## config.mk

```make
export PLATFORM = ihp-sg13g2
export DESIGN_NAME = controller_input_conditioner
export DESIGN_NICKNAME = d
export VERILOG_FILES = /design/src/rtl/controller_input_conditioner_pkg.sv /design/src/rtl/controller_input_conditioner_debounce_channel.sv /design/src/rtl/controller_input_conditioner.sv
export SDC_FILE = /design/constraint.sdc
export NUM_CORES = 1
export LEC_CHECK = 0
export BUFFER_PORTS_ARGS = -buffer_cell sg13g2_buf_4
export CAP_MARGIN = 20
export CORE_AREA = 18 18 164 167
export DETAILED_ROUTE_END_ITERATION = 16
export DIE_AREA = 0 0 182 185
export SETUP_SLACK_MARGIN = 0.1
export SLEW_MARGIN = 20
export SYNTH_ARGS = -nofsm -noshare
export SYNTH_HDL_FRONTEND = slang
export SYNTH_HIERARCHICAL = 1
export SYNTH_SLANG_ARGS = --single-unit
```

## constraint.sdc

```tcl
create_clock -name vga_clock -period 2.6 [get_ports vga_clock]
set_clock_uncertainty 0.2 [all_clocks]
set_input_delay 0.13 -clock vga_clock [delete_from_list [all_inputs] [get_ports vga_clock]]
set_output_delay 0.13 -clock vga_clock [all_outputs]
set_load 0.01 [all_outputs]
```

## src/rtl/controller_input_conditioner_pkg.sv

```systemverilog
// Shared types and channel indices for the controller input conditioner.
package controller_input_pkg;

    typedef enum logic [1:0] {
        DIR_NONE  = 2'd0,
        DIR_LEFT  = 2'd1,
        DIR_RIGHT = 2'd2
    } move_dir_t;

    localparam int CH_LEFT  = 0;
    localparam int CH_RIGHT = 1;
    localparam int CH_JUMP  = 2;
    localparam int CH_START = 3;
    localparam int NUM_CH   = 4;

    localparam int DEFAULT_DEBOUNCE_CYCLES = 250000;

    // Opposing switches cancel each other rather than favouring one side.
    function automatic move_dir_t resolve_dir(input logic left, input logic right);
        move_dir_t dir;
        case ({left, right})
            2'b10:   dir = DIR_LEFT;
            2'b01:   dir = DIR_RIGHT;
            default: dir = DIR_NONE;
        endcase
        return dir;
    endfunction

endpackage

```

## src/rtl/controller_input_conditioner_debounce_channel.sv

```systemverilog
// One input channel: two-flop synchroniser followed by a stable-count debouncer.
// CONTROLLER_DEBOUNCE_BYPASS_EN removes the counter so the level follows s2 directly.
module debounce_channel
    import controller_input_pkg::*;
#(
    parameter int DEBOUNCE_CYCLES = DEFAULT_DEBOUNCE_CYCLES
) (
    input  logic clk,
    input  logic reset,
    input  logic raw,
    output logic level
);

    logic s1_r;
    logic s2_r;
    logic stable_r;

`ifdef CONTROLLER_DEBOUNCE_BYPASS_EN

    // Synchroniser with the accepted level tracking s2 every cycle.
    always_ff @(posedge clk) begin
        if (reset) begin
            s1_r     <= 1'b0;
            s2_r     <= 1'b0;
            stable_r <= 1'b0;
        end else begin
            s1_r     <= raw;
            s2_r     <= s1_r;
            stable_r <= s2_r;
        end
    end

`else

    localparam int CNT_W = $clog2(DEBOUNCE_CYCLES);
    localparam logic [CNT_W-1:0] CNT_MAX  = CNT_W'(DEBOUNCE_CYCLES - 1);
    localparam logic [CNT_W-1:0] CNT_ONE  = CNT_W'(1);
    localparam logic [CNT_W-1:0] CNT_ZERO = CNT_W'(0);

    logic [CNT_W-1:0] cnt_r;

    // Synchroniser plus counter; any disagreement that breaks early restarts the count.
    always_ff @(posedge clk) begin
        if (reset) begin
            s1_r     <= 1'b0;
            s2_r     <= 1'b0;
            stable_r <= 1'b0;
            cnt_r    <= CNT_ZERO;
        end else begin
            s1_r <= raw;
            s2_r <= s1_r;
            if (s2_r != stable_r) begin
                if (cnt_r == CNT_MAX) begin
                    stable_r <= s2_r;
                    cnt_r    <= CNT_ZERO;
                end else begin
                    cnt_r <= cnt_r + CNT_ONE;
                end
            end else begin
                cnt_r <= CNT_ZERO;
            end
        end
    end

`endif

    assign level = stable_r;

endmodule

```

## src/rtl/controller_input_conditioner.sv

```systemverilog
// Board-pin conditioner feeding the game logic: debounced controls, start/jump events, frame tick.
// Define CONTROLLER_DEBOUNCE_BYPASS_EN to replace debouncing with a plain synchroniser.
module controller_input_conditioner
    import controller_input_pkg::*;
#(
    parameter int DEBOUNCE_CYCLES   = DEFAULT_DEBOUNCE_CYCLES,
    parameter bit BUTTON_ACTIVE_LOW = 1'b1,
    parameter int HOLD_WIDTH        = 8
) (
    input  logic                  vga_clock,
    input  logic                  reset,
    input  logic                  left_switch,
    input  logic                  right_switch,
    input  logic                  jump_button,
    input  logic                  start_button,
    input  logic                  vsync,
    input  logic                  jump_ack,
    output logic                  frame_tick,
    output logic                  move_left,
    output logic                  move_right,
    output logic                  jump_held,
    output logic                  jump_request,
    output logic [HOLD_WIDTH-1:0] jump_hold_frames,
    output logic                  start_pulse
);

    localparam logic [HOLD_WIDTH-1:0] HOLD_MAX  = {HOLD_WIDTH{1'b1}};
    localparam logic [HOLD_WIDTH-1:0] HOLD_ZERO = {HOLD_WIDTH{1'b0}};
    localparam logic [HOLD_WIDTH-1:0] HOLD_ONE  = HOLD_WIDTH'(1);

    logic [NUM_CH-1:0]     raw_s;
    logic [NUM_CH-1:0]     stable_s;
    logic                  jump_d_r;
    logic                  start_d_r;
    logic                  vsync_d_r;
    logic                  move_left_r;
    logic                  move_right_r;
    logic                  jump_request_r;
    logic                  start_pulse_r;
    logic [HOLD_WIDTH-1:0] hold_r;
    logic                  jump_rise_s;
    logic                  start_rise_s;
    logic                  frame_tick_s;

    // Normalise button polarity so every channel reads 1 = active from the first flop on.
    always_comb begin
        raw_s          = {NUM_CH{1'b0}};
        raw_s[CH_LEFT]  = left_switch;
        raw_s[CH_RIGHT] = right_switch;
        if (BUTTON_ACTIVE_LOW) begin
            raw_s[CH_JUMP]  = ~jump_button;
            raw_s[CH_START] = ~start_button;
        end else begin
            raw_s[CH_JUMP]  = jump_button;
            raw_s[CH_START] = start_button;
        end
    end

    for (genvar g = 0; g < NUM_CH; g++) begin : g_ch
        debounce_channel #(
            .DEBOUNCE_CYCLES(DEBOUNCE_CYCLES)
        ) u_debounce (
            .clk  (vga_clock),
            .reset(reset),
            .raw  (raw_s[g]),
            .level(stable_s[g])
        );
    end

    assign jump_rise_s  = stable_s[CH_JUMP] & ~jump_d_r;
    assign start_rise_s = stable_s[CH_START] & ~start_d_r;
    assign frame_tick_s = vsync_d_r & ~vsync & ~reset;

    // Event generation, jump handshake and per-frame hold counter.
    always_ff @(posedge vga_clock) begin
        if (reset) begin
            jump_d_r       <= 1'b0;
            start_d_r      <= 1'b0;
            vsync_d_r      <= 1'b1;
            move_left_r    <= 1'b0;
            move_right_r   <= 1'b0;
            jump_request_r <= 1'b0;
            start_pulse_r  <= 1'b0;
            hold_r         <= HOLD_ZERO;
        end else begin
            jump_d_r      <= stable_s[CH_JUMP];
            start_d_r     <= stable_s[CH_START];
            vsync_d_r     <= vsync;
            start_pulse_r <= start_rise_s;

            case (resolve_dir(stable_s[CH_LEFT], stable_s[CH_RIGHT]))
                DIR_LEFT: begin
                    move_left_r  <= 1'b1;
                    move_right_r <= 1'b0;
                end
                DIR_RIGHT: begin
                    move_left_r  <= 1'b0;
                    move_right_r <= 1'b1;
                end
                default: begin
                    move_left_r  <= 1'b0;
                    move_right_r <= 1'b0;
                end
            endcase

            // A fresh press outranks a simultaneous acknowledge.
            if (jump_rise_s) begin
                jump_request_r <= 1'b1;
            end else if (jump_ack) begin
                jump_request_r <= 1'b0;
            end else begin
                jump_request_r <= jump_request_r;
            end

            if (!stable_s[CH_JUMP]) begin
                hold_r <= HOLD_ZERO;
            end else if (frame_tick_s && (hold_r != HOLD_MAX)) begin
                hold_r <= hold_r + HOLD_ONE;
            end else begin
                hold_r <= hold_r;
            end
        end
    end

    assign frame_tick       = frame_tick_s;
    assign move_left        = move_left_r;
    assign move_right       = move_right_r;
    assign jump_held        = stable_s[CH_JUMP];
    assign jump_request     = jump_request_r;
    assign jump_hold_frames = hold_r;
    assign start_pulse      = start_pulse_r;

endmodule

```

## ihp-sg13g2_excerpts/config.mk

```make
# Some lines of ihp-sg13g2/config.mk
# A value set with ?= is a default, which the design's own settings replace.
export DONT_USE_CELLS += \
sg13g2_lgcp_1 \
sg13g2_sighold \
sg13g2_slgcp_1 \
sg13g2_dfrbp_2
export IO_PLACER_V ?= Metal2
export IO_PLACER_H ?= Metal3
export MIN_ROUTING_LAYER    ?= Metal2
export MAX_ROUTING_LAYER    ?= Metal5
```

## ihp-sg13g2_excerpts/tech.lef

```lef
# Some lines of ihp-sg13g2/lef/sg13g2_tech.lef
LAYER Metal1
  TYPE ROUTING ;
  DIRECTION HORIZONTAL ;
  PITCH 0.42 ;
  WIDTH 0.16 ;
END Metal1
LAYER Metal2
  TYPE ROUTING ;
  DIRECTION VERTICAL ;
  PITCH 0.48 ;
  WIDTH 0.20 ;
END Metal2
LAYER Metal3
  TYPE ROUTING ;
  DIRECTION HORIZONTAL ;
  PITCH 0.42 ;
  WIDTH 0.20 ;
END Metal3
LAYER Metal4
  TYPE ROUTING ;
  DIRECTION VERTICAL ;
  PITCH 0.48 ;
  WIDTH 0.20 ;
END Metal4
LAYER Metal5
  TYPE ROUTING ;
  DIRECTION HORIZONTAL ;
  PITCH 0.42 ;
  WIDTH 0.20 ;
END Metal5
# Some lines of ihp-sg13g2/lef/sg13g2_stdcell.lef
SITE CoreSite
  CLASS CORE ;
  SIZE 0.48 BY 3.78 ;
END CoreSite
```

## ihp-sg13g2_excerpts/setRC.tcl

```tcl
# Some lines of ihp-sg13g2/setRC.tcl
# Resistance in kohm and capacitance in pF, per um of wire. Final timing uses extracted values instead.
set_layer_rc -layer Metal2 -resistance 2.53519E-03 -capacitance 1.69121E-04
set_layer_rc -layer Metal3 -resistance 1.54329E-03 -capacitance 1.82832E-04
set_layer_rc -layer Metal4 -resistance 6.31424E-04 -capacitance 1.66454E-04
set_layer_rc -layer Metal5 -resistance 6.84051E-04 -capacitance 8.57431E-05
set_wire_rc -signal -resistance 2.07259E-03 -capacitance 1.73072E-04
set_wire_rc -clock -resistance 2.48603E-03 -capacitance 1.44812E-04
```

## ihp-sg13g2_excerpts/cells.lib

```liberty
/* Excerpt of the cell library that the flow read, with its values unchanged. It holds, for a
   selection of cell families, the type with the most instances after synthesis (run 1). It also
   covers part of the worst setup path after synthesis (run 1). Delay tables are given for some arcs
   of that path. Of an arc's conditions, only those that set its delay on the path are kept. Other
   cells, attributes and tables are omitted. */
/* ihp-sg13g2/lib/sg13g2_stdcell_typ_1p20V_25C.lib */
library (sg13g2_stdcell_typ_1p20V_25C) {
  delay_model : table_lookup;
  capacitive_load_unit (1,pf);
  leakage_power_unit : "1pW";
  time_unit : "1ns";
  voltage_unit : "1V";
  nom_temperature : 25;
  nom_voltage : 1.2;
  operating_conditions (sg13g2_stdcell_typ_1p20V_25C) {
    process : 1;
    temperature : 25;
    voltage : 1.2;
  }
  lu_table_template (TIMING_DELAY_7x7ds1) {
    variable_1 : input_net_transition;
    variable_2 : total_output_net_capacitance;
  }
  cell (sg13g2_and4_1) {
    area : 14.5152;
    pin (X) {
      direction : "output";
      function : "(A*B*C*D)";
      max_capacitance : 0.3;
      timing () {
        related_pin : "C";
        timing_sense : positive_unate;
        timing_type : combinational;
        cell_rise (TIMING_DELAY_7x7ds1) {
          index_1 ("0.0186, 0.0966, 0.174, 0.3294, 0.6408, 1.263, 2.5074");
          index_2 ("0.001, 0.0234, 0.039, 0.0648, 0.108, 0.18, 0.3");
          values ( \
            "0.135677, 0.218892, 0.264012, 0.336482, 0.456441, 0.65585, 0.988265", \
            "0.163985, 0.247489, 0.292928, 0.36531, 0.48539, 0.684994, 1.01794", \
            "0.185561, 0.270213, 0.315775, 0.388469, 0.508559, 0.708161, 1.04128", \
            "0.219531, 0.307341, 0.353256, 0.42628, 0.546785, 0.74646, 1.07889", \
            "0.270197, 0.363509, 0.410133, 0.483019, 0.603446, 0.803371, 1.13614", \
            "0.337828, 0.445484, 0.495133, 0.56716, 0.688023, 0.887675, 1.21953", \
            "0.431613, 0.562597, 0.6174, 0.694354, 0.817206, 1.01706, 1.35046" \
          );
        }
      }
    }
    pin (A) {
      direction : "input";
      capacitance : 0.00236977;
    }
    pin (B) {
      direction : "input";
      capacitance : 0.00249579;
    }
    pin (C) {
      direction : "input";
      capacitance : 0.00249119;
    }
    pin (D) {
      direction : "input";
      capacitance : 0.00249915;
    }
  }
  cell (sg13g2_dfrbpq_1) {
    area : 48.9888;
    cell_leakage_power : 510.516;
    pin (Q) {
      direction : "output";
      function : "IQ";
      max_capacitance : 0.3;
    }
    pin (CLK) {
      direction : "input";
      capacitance : 0.00276968;
    }
    pin (D) {
      direction : "input";
      capacitance : 0.00141962;
    }
    pin (RESET_B) {
      direction : "input";
      capacitance : 0.00508666;
    }
    ff (IQ,IQN) {
      clear : "RESET_B'";
      clocked_on : "CLK";
      next_state : "D";
    }
  }
  cell (sg13g2_inv_1) {
    area : 5.4432;
    cell_leakage_power : 63.0032;
    pin (Y) {
      direction : "output";
      function : "!(A)";
      max_capacitance : 0.3;
    }
    pin (A) {
      direction : "input";
      capacitance : 0.00286745;
    }
  }
  cell (sg13g2_mux2_1) {
    area : 18.144;
    pin (X) {
      direction : "output";
      function : "(!S*A0)+(S*A1)";
      max_capacitance : 0.3;
      timing () {
        related_pin : "S";
        timing_sense : negative_unate;
        timing_type : combinational;
        when : "(A0 * !A1)";
        cell_fall (TIMING_DELAY_7x7ds1) {
          index_1 ("0.0186, 0.0966, 0.174, 0.3294, 0.6408, 1.263, 2.5074");
          index_2 ("0.001, 0.0234, 0.039, 0.0648, 0.108, 0.18, 0.3");
          values ( \
            "0.138607, 0.204684, 0.240811, 0.299048, 0.395457, 0.555442, 0.821987", \
            "0.171992, 0.237997, 0.274246, 0.332492, 0.428918, 0.58914, 0.855724", \
            "0.193266, 0.259153, 0.295551, 0.353757, 0.450214, 0.610351, 0.876965", \
            "0.223782, 0.289763, 0.326061, 0.384371, 0.480781, 0.640974, 0.90745", \
            "0.268417, 0.334422, 0.370815, 0.429111, 0.525507, 0.685743, 0.952196", \
            "0.330238, 0.396961, 0.433315, 0.491585, 0.588106, 0.748273, 1.01484", \
            "0.412935, 0.481315, 0.517845, 0.576458, 0.672935, 0.833431, 1.0999" \
          );
        }
      }
    }
    pin (A0) {
      direction : "input";
      capacitance : 0.00278055;
    }
    pin (A1) {
      direction : "input";
      capacitance : 0.00288461;
    }
    pin (S) {
      direction : "input";
      capacitance : 0.00505031;
    }
  }
  cell (sg13g2_nand2_1) {
    area : 7.2576;
    cell_leakage_power : 81.2456;
    pin (Y) {
      direction : "output";
      function : "!(A*B)";
      max_capacitance : 0.3;
    }
    pin (A) {
      direction : "input";
      capacitance : 0.00288593;
    }
    pin (B) {
      direction : "input";
      capacitance : 0.00297812;
    }
  }
  cell (sg13g2_nor3_1) {
    area : 9.072;
    cell_leakage_power : 95.0841;
    pin (Y) {
      direction : "output";
      function : "!(A+B+C)";
      max_capacitance : 0.3;
    }
    pin (A) {
      direction : "input";
      capacitance : 0.00301098;
    }
    pin (B) {
      direction : "input";
      capacitance : 0.00302226;
    }
    pin (C) {
      direction : "input";
      capacitance : 0.00289876;
    }
  }
  cell (sg13g2_or4_1) {
    area : 14.5152;
    pin (X) {
      direction : "output";
      function : "(A+B+C+D)";
      max_capacitance : 0.3;
      timing () {
        related_pin : "A";
        timing_sense : positive_unate;
        timing_type : combinational;
        cell_fall (TIMING_DELAY_7x7ds1) {
          index_1 ("0.0186, 0.0966, 0.174, 0.3294, 0.6408, 1.263, 2.5074");
          index_2 ("0.001, 0.0234, 0.039, 0.0648, 0.108, 0.18, 0.3");
          values ( \
            "0.186325, 0.273292, 0.314355, 0.376627, 0.47518, 0.635858, 0.90263", \
            "0.21251, 0.299456, 0.341238, 0.403, 0.501472, 0.662333, 0.928837", \
            "0.231399, 0.318971, 0.360401, 0.422785, 0.520952, 0.681753, 0.948369", \
            "0.259576, 0.349301, 0.391453, 0.454151, 0.552887, 0.713769, 0.980452", \
            "0.297874, 0.392412, 0.436033, 0.500334, 0.599201, 0.760749, 1.0277", \
            "0.342544, 0.448359, 0.494647, 0.560988, 0.661532, 0.823234, 1.09098", \
            "0.390952, 0.517973, 0.570618, 0.642783, 0.748923, 0.912335, 1.18113" \
          );
        }
      }
    }
    pin (A) {
      direction : "input";
      capacitance : 0.00258785;
    }
    pin (B) {
      direction : "input";
      capacitance : 0.00249715;
    }
    pin (C) {
      direction : "input";
      capacitance : 0.00246439;
    }
    pin (D) {
      direction : "input";
      capacitance : 0.00238229;
    }
  }
  cell (sg13g2_xnor2_1) {
    area : 14.5152;
    cell_leakage_power : 194.767;
    pin (Y) {
      direction : "output";
      function : "!(A^B)";
      max_capacitance : 0.3;
    }
    pin (A) {
      direction : "input";
      capacitance : 0.00562179;
    }
    pin (B) {
      direction : "input";
      capacitance : 0.00508831;
    }
  }
}
```

# Use of the excerpt's cells after synthesis (run 1)
# synth_cells_by_type
lib_cell	count	area_um2
dfrbpq_1	99	4849.9
nor3_1	72	653.2
xnor2_1	48	696.7
inv_1	30	163.3
nand2_1	29	210.5
and4_1	17	246.8
mux2_1	4	72.6
or4_1	4	58.1
other types (22)	231	2440.1
total	534	9391.0

# Cell delays on the worst setup path before layout (run 1)
# OpenSTA, ideal clock, no wires.
# synth_launch
kind	register to register
launch_clock_arrival_ns	0.0000
# synth_path_arcs
lib_cell	pins	edges	input_transition_ns	fanout	load_pF	arc_delay_ns	out_arrival_ns
dfrbpq_1	CLK -> Q	rise -> fall	0.0000	1	0.0084	0.1635	0.1635
buf_8	A -> X	fall -> fall	0.0358	9	0.0280	0.0808	0.2443
or4_1	A -> X	fall -> fall	0.0266	2	0.0089	0.2196	0.4638
nor3_2	A -> Y	fall -> rise	0.0608	2	0.0052	0.1025	0.5663
and4_1	C -> X	rise -> rise	0.0763	1	0.0027	0.1628	0.7291
buf_2	A -> X	rise -> rise	0.0382	4	0.0198	0.0944	0.8236
mux2_1	S -> X	rise -> fall	0.0522	1	0.0014	0.1542	0.9778
# synth_capture
t_arrival_ns	0.9778
required_ns	2.2783
slack_ns	1.3005

==> results of run 1 <==
[registers in the layout, summed over array words and instances (netlist names)]
| name | count |
|---|---|
| vsync_d_r | 1 |
| g_ch.u_debounce/level | 4 |
| g_ch.u_debounce/s2_r | 4 |
| g_ch.u_debounce/cnt_r | 72 |
| move_right | 1 |
| start_d_r | 1 |
| g_ch.u_debounce/s1_r | 4 |
| jump_d_r | 1 |
| move_left | 1 |
| jump_request | 1 |
| jump_hold_frames | 8 |
| start_pulse | 1 |
[report_power, final]
group | internal (mW) | switching (mW)
registers | 2.07 | 0.00336
clock network | 0.935 | 0.460
logic | 0.0232 | 0.0333
total | 3.03 | 0.496
[logic make-up after synthesis]
family | Yosys count | share of synthesized area (%)
multiplexers | 4 | 0.773
AO/OA/AOI/OAI | 27 | 2.97
flip-flops | 99 | 51.6
XOR/XNOR | 64 | 9.89
other | 5 | 0.386
buffers and inverters | 50 | 4.75
AND/OR/NAND/NOR | 285 | 29.6
[stage by stage]
step	power, mW	cell area, µm²
floorplan	2.12	10100
global placement	2.13	10300
detailed placement	2.14	10300
CTS	3.56	11300
global route	3.62	11300
finish	3.52	11300
[worst paths after layout]
| path | startpoint | to | slack, ps | cells after the start |
|---|---|---|---|---|
| worst min register to register | start_d_r | start_pulse | 30 | 1 |
| worst max register to register | g_ch[1].u_debounce/cnt_r[1] | g_ch[1].u_debounce/level | 900 | 5 |
| worst max-delay path | g_ch[1].u_debounce/cnt_r[1] | g_ch[1].u_debounce/level | 900 | 5 |
| worst min-delay path | start_d_r | start_pulse | 30 | 1 |
[placed cells by master (no fill, tap or decap)]
cell type | Yosys | layout
dfrbpq_1 | 99 | 99
tiehi | 5 | 99
nor3_1 | 72 | 72
xnor2_1 | 48 | 48
inv_1 | 30 | 43
nor2_1 | 32 | 32
nand2_1 | 29 | 29
nor4_1 | 24 | 24
buf_1 | 8 | 24
nand3_1 | 23 | 23
nor2b_1 | 21 | 21
buf_4 | 0 | 21
nand4_1 | 18 | 18
and4_1 | 17 | 17
nand2b_1 | 16 | 16
buf_16 | 0 | 16
xor2_1 | 16 | 16
dlygate4sd3_1 | 0 | 12
a21oi_1 | 8 | 8
or2_1 | 8 | 8
a22oi_1 | 8 | 8
and2_1 | 6 | 6
o21ai_1 | 6 | 6
nor4_2 | 5 | 5
and3_1 | 5 | 5
or4_1 | 4 | 4
nor3_2 | 4 | 4
a21o_1 | 4 | 4
mux2_1 | 4 | 4
nand2_2 | 1 | 1
a221oi_1 | 1 | 1
buf_8 | 8 | 1
[cell type report]
type / count / area, µm² / area share, %
Sequential cell: 99 / 4850 / 43.0
Multi-Input combinational cell: 380 / 4060 / 36.0
Clock buffer: 17 / 749 / 6.64
Tie cell: 99 / 719 / 6.37
Timing Repair Buffer: 57 / 675 / 5.98
Inverter: 30 / 163 / 1.45
Clock inverter: 13 / 70.8 / 0.627
[routing by layer]
layer / up-vias / track usage (%) / share of wire [%]
Metal5: - / 0 / 0
Metal4: 0 / 0 / 1.8
Metal1: 2157 / - / -
Metal2: 1699 / 15.6 / 56
Metal3: 56 / 8.61 / 42
[critical path: cells and delay by family (launching register included)]
| kind | cells | cell delay, ps |
|---|---|---|
| and+or+nand+nor | 3 | 780 |
| muxes | 1 | 190 |
| buffers and inverters | 1 | 190 |
| DFF | 1 | 220 |
==> run_results.csv, run 1 <==
group,metric,value,unit
outcome,status,"finished, violations left",
outcome,violations,"max-fanout violations",
yosys,synth_top_area_share,51.6,%
yosys,synth.most_common_cell,"dfrbpq_1",
floorplan,die_y,185,µm
clock_tree,cts_buffer_depth,2,
cells_and_area,area_delta_synth_final,20.2,%
clock_tree,clockRootBuffer,"buf_8",
pwr,power_leakage,685,nW
yosys,synth_area,9390,µm²
sta,tightestPinTransition,367,ps
clock_tree,cts_buffers,17,
global_routing,grtUsageTotal,5.83,%
yosys,yosys_warnings,7,
setup_path,critical_path_required,2580,ps
sta,drv_fanout,1,
clock_tree,htreeDepth,4,
setup_path,start_kind,"flip-flop",
setup_path,crit_slowest_cell,"nand4_1",
sta,drv_slew,0,
clock_tree,cts.sinks,99,
global_routing,grt_pass1_wl,23400,µm
drt,drt-metal2-wl,7670,µm
cells_and_area,layout-drive-gt1-share,6.91,%
floorplan,die_w,182,µm
floorplan,coreArea,21400,µm²
run,drv_cap,0,
drt,finalWirelength,13600,µm
global_routing,grt_max_degree,17,
sta,max_freq,587,MHz
setup_path,worstPathMaxFanout,7,
cells_and_area,final_core_util,52.6,%
yosys,synth_area_leaders,"dfrbpq_1, xnor2_1, nor3_1",
global_routing,grt_remaining_overflow,0,
cells_and_area,instances_no_fill,695,
sta,setup_slack,895,ps
sta,fin_tns_setup,0,ps
drt,wire_per_inst,19.6,µm
drt,route.detailed.drc,0,
clock_tree,cts_setup_buffers,0,
drt,vias,3912,
place,portBuffers,21,
yosys,synth_flop_cell,"dfrbpq_1",
drt,wl_metal4,250,µm
drt,via_per_inst,5.63,
floorplan,io_pins,22,
place,gp_congestion,0.488,
floorplan,initial_core_util,43.8,%
cells_and_area,diodes,0,
place,dp_hpwl,10200,µm
cells_and_area,nNetsFinal,692,
setup_path,cp.arrival,1680,ps
sta,relSlewSlack,85.4,%
drt,wl_metal3,5720,µm
yosys,synthCells,534,
floorplan,tap_cells,0,
place,post-place-ws,925,ps
global_routing,grt_pass1_vias,3970,
cells_and_area,fillers,1197,
setup_path,cpPeakStageDelay,300,ps
global_routing,antenna_found_initial,0,
yosys,syn_avg_cell_area,17.6,µm²
yosys,yosysTopAreaCell,"dfrbpq_1",
sta,whs,29.7,ps
setup_path,cp-end-kind,"flip-flop",
floorplan,die-area,33700,µm²
sta,final-setup-viol-count,0,
sta,min_period,1700,ps
clock_tree,clk_pin_slew_worst_paths,30,ps
yosys,synthTopCellsByCount,"dfrbpq_1, nor3_1, xnor2_1",
min_path,hp-class,"flip-flop to flip-flop",
yosys,yosysSeqAreaShare,51.6,%
drt,firstDrtPassIters,4,
pwr,power_density,312,nW/µm²
yosys,yosysUniqueCellTypes,30,
sta,rsz0062_at_grt,"no",
drt,antenna_left,0,
place,dp_cells,653,
clock_tree,cts_tree,"built",
clock_tree,cts_resized,0,
floorplan,rows,39,
clock_tree,cts_hold_repair.buffers,12,
setup_path,critPathKind,"flip-flop to flip-flop",
yosys,synth_seq_cells,99,
drt,initialDrtViolationCount,185,
pwr,vdd_drop_max,6180,µV
sta,post-route-period-util,65.6,%
sta,hold_viol,0,
setup_path,crit_chain,"nand4_1 > nor3_1 > and4_1 > buf_1 > mux2_1",
clock_tree,clk_latency,290,ps
(Power assumes the default switching activity.)
==> run 2: changes to the inputs <==
==> constraint.sdc (replaced) <==
create_clock -name vga_clock -period 1.8 [get_ports vga_clock]
set_clock_uncertainty 0.2 [all_clocks]
set_input_delay 0.09 -clock vga_clock [delete_from_list [all_inputs] [get_ports vga_clock]]
set_output_delay 0.09 -clock vga_clock [all_outputs]
set_load 0.01 [all_outputs]
==> run 2 against run 1 <==
Compared with the run above: the flow still finishes with violations (max-fanout violations); critical path type unchanged; non-clock buffer count increased by 3; maximum frequency is 16% higher; first-iteration DRC count increased by 28%; utilization increased by 0.059 points; clock power up 45%; global-route usage rose by 0.10 points; design area up 0.11%.
==> run_results.csv, run 2 (synthesized netlist as in run 1, its figures left out) <==
group,metric,value,unit
drt,antenna_left,0,
sta,max_freq,678,MHz
cells_and_area,largest_register_ffs,72,
pwr,power_density,452,nW/µm²
drt,wire_per_inst,19.8,µm
sta,hold_viol,0,
floorplan,die_w,182,µm
floorplan,initial_core_util,43.8,%
sta,rsz0062_at_grt,"no",
cells_and_area,regMostFlops,"g_ch.u_debounce/cnt_r",
cells_and_area,final_core_util,52.7,%
place,portBuffers,21,
drt,via_per_inst,5.73,
setup_path,critPathTopFamily,"simple AND/OR/NAND/NOR gates",
drt,vias,3999,
drt,drt-metal2-wl,7540,µm
cells_and_area,final_cell_mix,"dfrbpq_1, tiehi, nor3_1",
cells_and_area,layout-drive-gt1-share,6.88,%
floorplan,coreArea,21400,µm²
clock_tree,clockRootBuffer,"buf_8",
setup_path,crit_slowest_cell,"and4_1",
place,dp_hpwl,10300,µm
sta,post-route-period-util,81.9,%
global_routing,grt_max_degree,17,
global_routing,grt_pass1_vias,4104,
drt,firstDrtPassIters,4,
clock_tree,clk_pin_slew_worst_paths,30,ps
sta,min_period,1470,ps
setup_path,cp.arrival,1440,ps
setup_path,cp-end-kind,"flip-flop",
setup_path,critPathKind,"flip-flop to flip-flop",
clock_tree,cts_resized,0,
clock_tree,cts_buffers,17,
clock_tree,clk_latency,300,ps
sta,fin_tns_setup,0,ps
cells_and_area,nNetsFinal,695,
global_routing,antenna_found_initial,0,
drt,wl_metal3,5930,µm
sta,relSlewSlack,86.7,%
clock_tree,cts_buffer_depth,2,
setup_path,r2r_cells,5,
min_path,hp-class,"flip-flop to flip-flop",
cells_and_area,diodes,0,
setup_path,crit_cells,5,
place,placed_cell_area,10300,µm²
clock_tree,cts_tree,"built",
cells_and_area,fillers,1192,
setup_path,cp_common_cell,"nor3_1",
setup_path,critPathBufInv,1,
drt,finalWirelength,13800,µm
place,gp_congestion,0.486,
run,drv_cap,0,
sta,final-setup-viol-count,0,
setup_path,crit_chain,"nand4_1 > nor3_1 > and4_1 > buf_1 > nor3_1",
pwr,vdd_drop_max,9150,µV
global_routing,grt_pass1_wl,23800,µm
drt,route.detailed.drc,0,
setup_path,critical_path_required,1770,ps
drt,initialDrtViolationCount,236,
global_routing,grt_remaining_overflow,0,
cells_and_area,area_delta_synth_final,20.3,%
sta,drv_fanout,1,
pwr,power_leakage,683,nW
cells_and_area,postLayoutCellArea,11300,µm²
floorplan,io_pins,22,
drt,highest_layer,"Metal4",
min_path,whs_path_depth,1,
setup_path,worstPathMaxFanout,8,
drt,wl_metal4,372,µm
sta,drv_slew,0,
floorplan,die_y,185,µm
outcome,status,"finished, violations left",
setup_path,start_kind,"flip-flop",
clock_tree,htreeDepth,4,
global_routing,grtUsageTotal,5.94,%
floorplan,rows,39,
setup_path,cpPeakStageDelay,290,ps
floorplan,die-area,33700,µm²
sta,tightestPinTransition,334,ps
floorplan,tap_cells,0,
clock_tree,cts.sinks,99,
outcome,violations,"max-fanout violations",
==> run 2: cell count changes in the layout (fill, tap and decap cells not counted) <==
cell	previous run	this run
buf_1	24	28
dlygate4sd3_1	12	11
==> run 2: final timing paths <==
kind / endpoint / from / slack (ps)
hold reg to reg: start_pulse / start_d_r / 30
hold / removal: start_pulse / start_d_r / 30
setup / recovery: g_ch[0].u_debounce/cnt_r[14] / g_ch[0].u_debounce/cnt_r[0] / 330
setup reg to reg: g_ch[0].u_debounce/cnt_r[14] / g_ch[0].u_debounce/cnt_r[0] / 330
==> run 2: worst reg2reg max path: stages (launching register included) <==
cell      delay (ps)
dfrbpq_1         240
nand4_1          170
nor3_1           190
and4_1           290
buf_1            190
nor3_1            80
==> run 2: routing by layer <==
| metal | GRT usage, % | vias up |
|---|---|---|
| Metal5 | 0 | - |
| Metal4 | 0.0410 | 0 |
| Metal3 | 8.82 | 80 |
| Metal2 | 15.8 | 1757 |
| Metal1 | - | 2162 |
==> run 2: what timing repair did <==
action / 4_1_cts / 5_1_grt
hold buffers: 11 / 0
hold endpoints to repair: 32 / 0
setup buffers: 0 / 0
endpoints found under the setup margin: 0 / 0
==> run 2: final cells by class <==
| cell class | count | area (µm²) | share of cell area, % |
|---|---|---|---|
| sequential | 99 | 4850 | 42.9 |
| tie | 99 | 719 | 6.36 |
| multi-input combinational | 380 | 4060 | 35.9 |
| inverter | 30 | 163 | 1.45 |
| clock inverter | 13 | 70.8 | 0.626 |
| timing repair buffer | 60 | 688 | 6.09 |
| clock buffer | 17 | 749 | 6.63 |
==> run 2: per-stage QoR <==
| step | power [mW] | hold WS, ps | cells | setup slack [ps] |
|---|---|---|---|---|
| 6_report | 5.10 | 25.6 | 698 | 325 |
| 5_1_grt | 5.24 | 35.6 | 698 | 145 |
| 4_1_cts | 5.14 | 27.1 | 698 | 309 |
| 3_5_place_dp | 3.08 | 18.7 | 657 | 337 |
| 3_3_place_gp | 3.08 | 21.9 | 657 | 357 |
| 2_1_floorplan | 3.06 | -57.3 | 628 | 501 |
==> run 2: where the power goes <==
group | switching, mW | internal [mW]
sequential | 0.00490 | 2.99
clock | 0.676 | 1.35
combinational | 0.0480 | 0.0335
==> run 3: changes to the inputs <==
==> constraint.sdc (replaced) <==
create_clock -name vga_clock -period 1.4 [get_ports vga_clock]
set_clock_uncertainty 0.2 [all_clocks]
set_input_delay 0.07 -clock vga_clock [delete_from_list [all_inputs] [get_ports vga_clock]]
set_output_delay 0.07 -clock vga_clock [all_outputs]
set_load 0.01 [all_outputs]
==> run 3 against run 2 <==
Compared with the run above: critical path depth unchanged; largest cell class unchanged; cell count up 9.3%; total power rose by 29%; the run still ends with max-fanout violations unresolved; routed wire length up 8.8%; clock power is 28% higher; critical endpoint is now g_ch[0].u_debounce/cnt_r[15]; sequential share of layout area down 3.1 points; maximum frequency up 13%; sequential cell count did not move; critical path type unchanged.
==> run_results.csv, run 3 (synthesized netlist as in run 1, its figures left out) <==
group,metric,value,unit
outcome,status,"finished, violations left",
outcome,violations,"max-fanout violations",
clock_tree,clk_pin_slew_worst_paths,30,ps
clock_tree,clk_latency,300,ps
clock_tree,cts_buffers,17,
sta,min_period,1310,ps
sta,fin_tns_setup,0,ps
cells_and_area,nNetsFinal,760,
cells_and_area,final_common_cell,"tiehi",
drt,highest_layer,"Metal4",
floorplan,die-area,33700,µm²
sta,relSlewSlack,89.9,%
min_path,hp-class,"input port to flip-flop",
global_routing,grtUsageTotal,6.04,%
sta,max_freq,766,MHz
global_routing,grt_remaining_overflow,0,
drt,finalWirelength,15100,µm
clock_tree,cts_buffer_depth,2,
setup_path,crit_slowest_cell,"or4_1",
place,post-place-ws,42.4,ps
drt,wire_per_inst,19.7,µm
drt,vias,4226,
cells_and_area,layout-drive-gt1-share,15.2,%
place,gp_congestion,0.484,
cells_and_area,regMostFlops,"g_ch.u_debounce/cnt_r",
pwr,vdd_drop_max,16800,µV
place,dp_hpwl,10500,µm
sta,rsz0062_at_grt,"yes",
setup_path,cp.arrival,1280,ps
setup_path,cp-end-kind,"flip-flop",
global_routing,grt_pass1_vias,4283,
setup_path,start_kind,"flip-flop",
clock_tree,htreeDepth,4,
drt,via_per_inst,5.54,
setup_path,critPathKind,"flip-flop to flip-flop",
global_routing,antenna_found_initial,0,
clock_tree,clockRootBuffer,"buf_8",
place,portBuffers,21,
sta,setup_slack,94.3,ps
cells_and_area,final_cell_mix,"tiehi, dfrbpq_1, nor3_1",
drt,wl_metal3,6110,µm
cells_and_area,postLayoutCellArea,12200,µm²
setup_path,cpPeakStageDelay,250,ps
pwr,power_density,537,nW/µm²
setup_path,critPathTopFamily,"simple AND/OR/NAND/NOR gates",
setup_path,critical_path_required,1370,ps
setup_path,r2r_cells,5,
setup_path,critPathBufInv,1,
floorplan,die_w,182,µm
cells_and_area,fillers,1176,
place,placed_cell_area,10600,µm²
cells_and_area,diodes,0,
drt,route.detailed.drc,0,
pwr,power_leakage,634,nW
sta,final-setup-viol-count,0,
floorplan,rows,39,
sta,whs,9.22,ps
drt,antenna_left,0,
drt,firstDrtPassIters,4,
sta,hold_viol,0,
global_routing,grt_pass1_wl,24000,µm
setup_path,worstPathMaxFanout,7,
floorplan,coreArea,21400,µm²
pwr,power,6.56,mW
drt,drt-metal2-wl,8610,µm
floorplan,die_y,185,µm
sta,post-route-period-util,93.3,%
cells_and_area,area_delta_synth_final,30.1,%
sta,drv_slew,0,
floorplan,initial_core_util,43.8,%
floorplan,io_pins,22,
floorplan,tap_cells,0,
clock_tree,cts.sinks,99,
sta,tightestPinTransition,253,ps
setup_path,crit_chain,"or4_1 > nor3_2 > and4_2 > buf_4 > nor3_1",
global_routing,grt_max_degree,17,
drt,wl_metal4,338,µm
setup_path,crit_cells,5,
min_path,whs_path_depth,5,
sta,drv_fanout,1,
clock_tree,cts_tree,"built",
run,drv_cap,0,
cells_and_area,largest_register_ffs,72,
drt,initialDrtViolationCount,218,
[run 3: cell count changes in the layout (fill, tap and decap cells not counted), sizes merged]
cell,change
buf,+58
dlygate4sd3,+7
[run 3: repair_timing]
action / in CTS / in global routing
pin swaps: 7 / 25
setup buffers: 6 / 16
gates resized for setup: 13 / 58
hold buffers: 17 / 1
cloned: 0 / 0
setup endpoints to repair: 53 / 58
hold endpoints to repair: 27 / 6
[run 3: cell type report]
class                   instances  area, µm²  share of cell area [%]
clock buffers                  17        749                    6.13
clock inverters                13       70.8                   0.579
inverters                      30        163                    1.34
multi-input cells             380       4290                    35.1
flip-flops and latches         99       4870                    39.8
tie cells                      99        719                    5.88
repair buffers                125       1360                    11.1
[run 3: worst register-to-register path, stage by stage (launching register included)]
cell      delay, ps
dfrbpq_1        200
or4_1           250
nor3_2          130
and4_2          230
buf_4           120
nor3_1           50
[run 3: final timing paths]
check	slack, ps	to	startpoint
worst max-delay path	90	g_ch[0].u_debounce/cnt_r[15]	g_ch[0].u_debounce/cnt_r[9]
worst min-delay path	9	jump_hold_frames[7]	reset
worst max register to register	90	g_ch[0].u_debounce/cnt_r[15]	g_ch[0].u_debounce/cnt_r[9]
worst min register to register	50	start_pulse	start_d_r
[run 3: per-stage QoR]
step / std cells / utilization (%)
global placement: 693 / 49.3
finish: 763 / 57.0
global route: 763 / 57.0
detailed placement: 693 / 49.3
CTS: 746 / 55.0
floorplan: 628 / -
[run 3: layer usage]
metal	GRT usage (%)	up-vias
Metal5	0	-
Metal4	0	0
Metal3	9.16	80
Metal2	15.9	1857
Metal1	-	2289
[run 3: report_power, final]
part,switching [mW],internal (mW)
Clock,0.861,1.74
Sequential,0.00427,3.84
Combinational,0.0663,0.0507
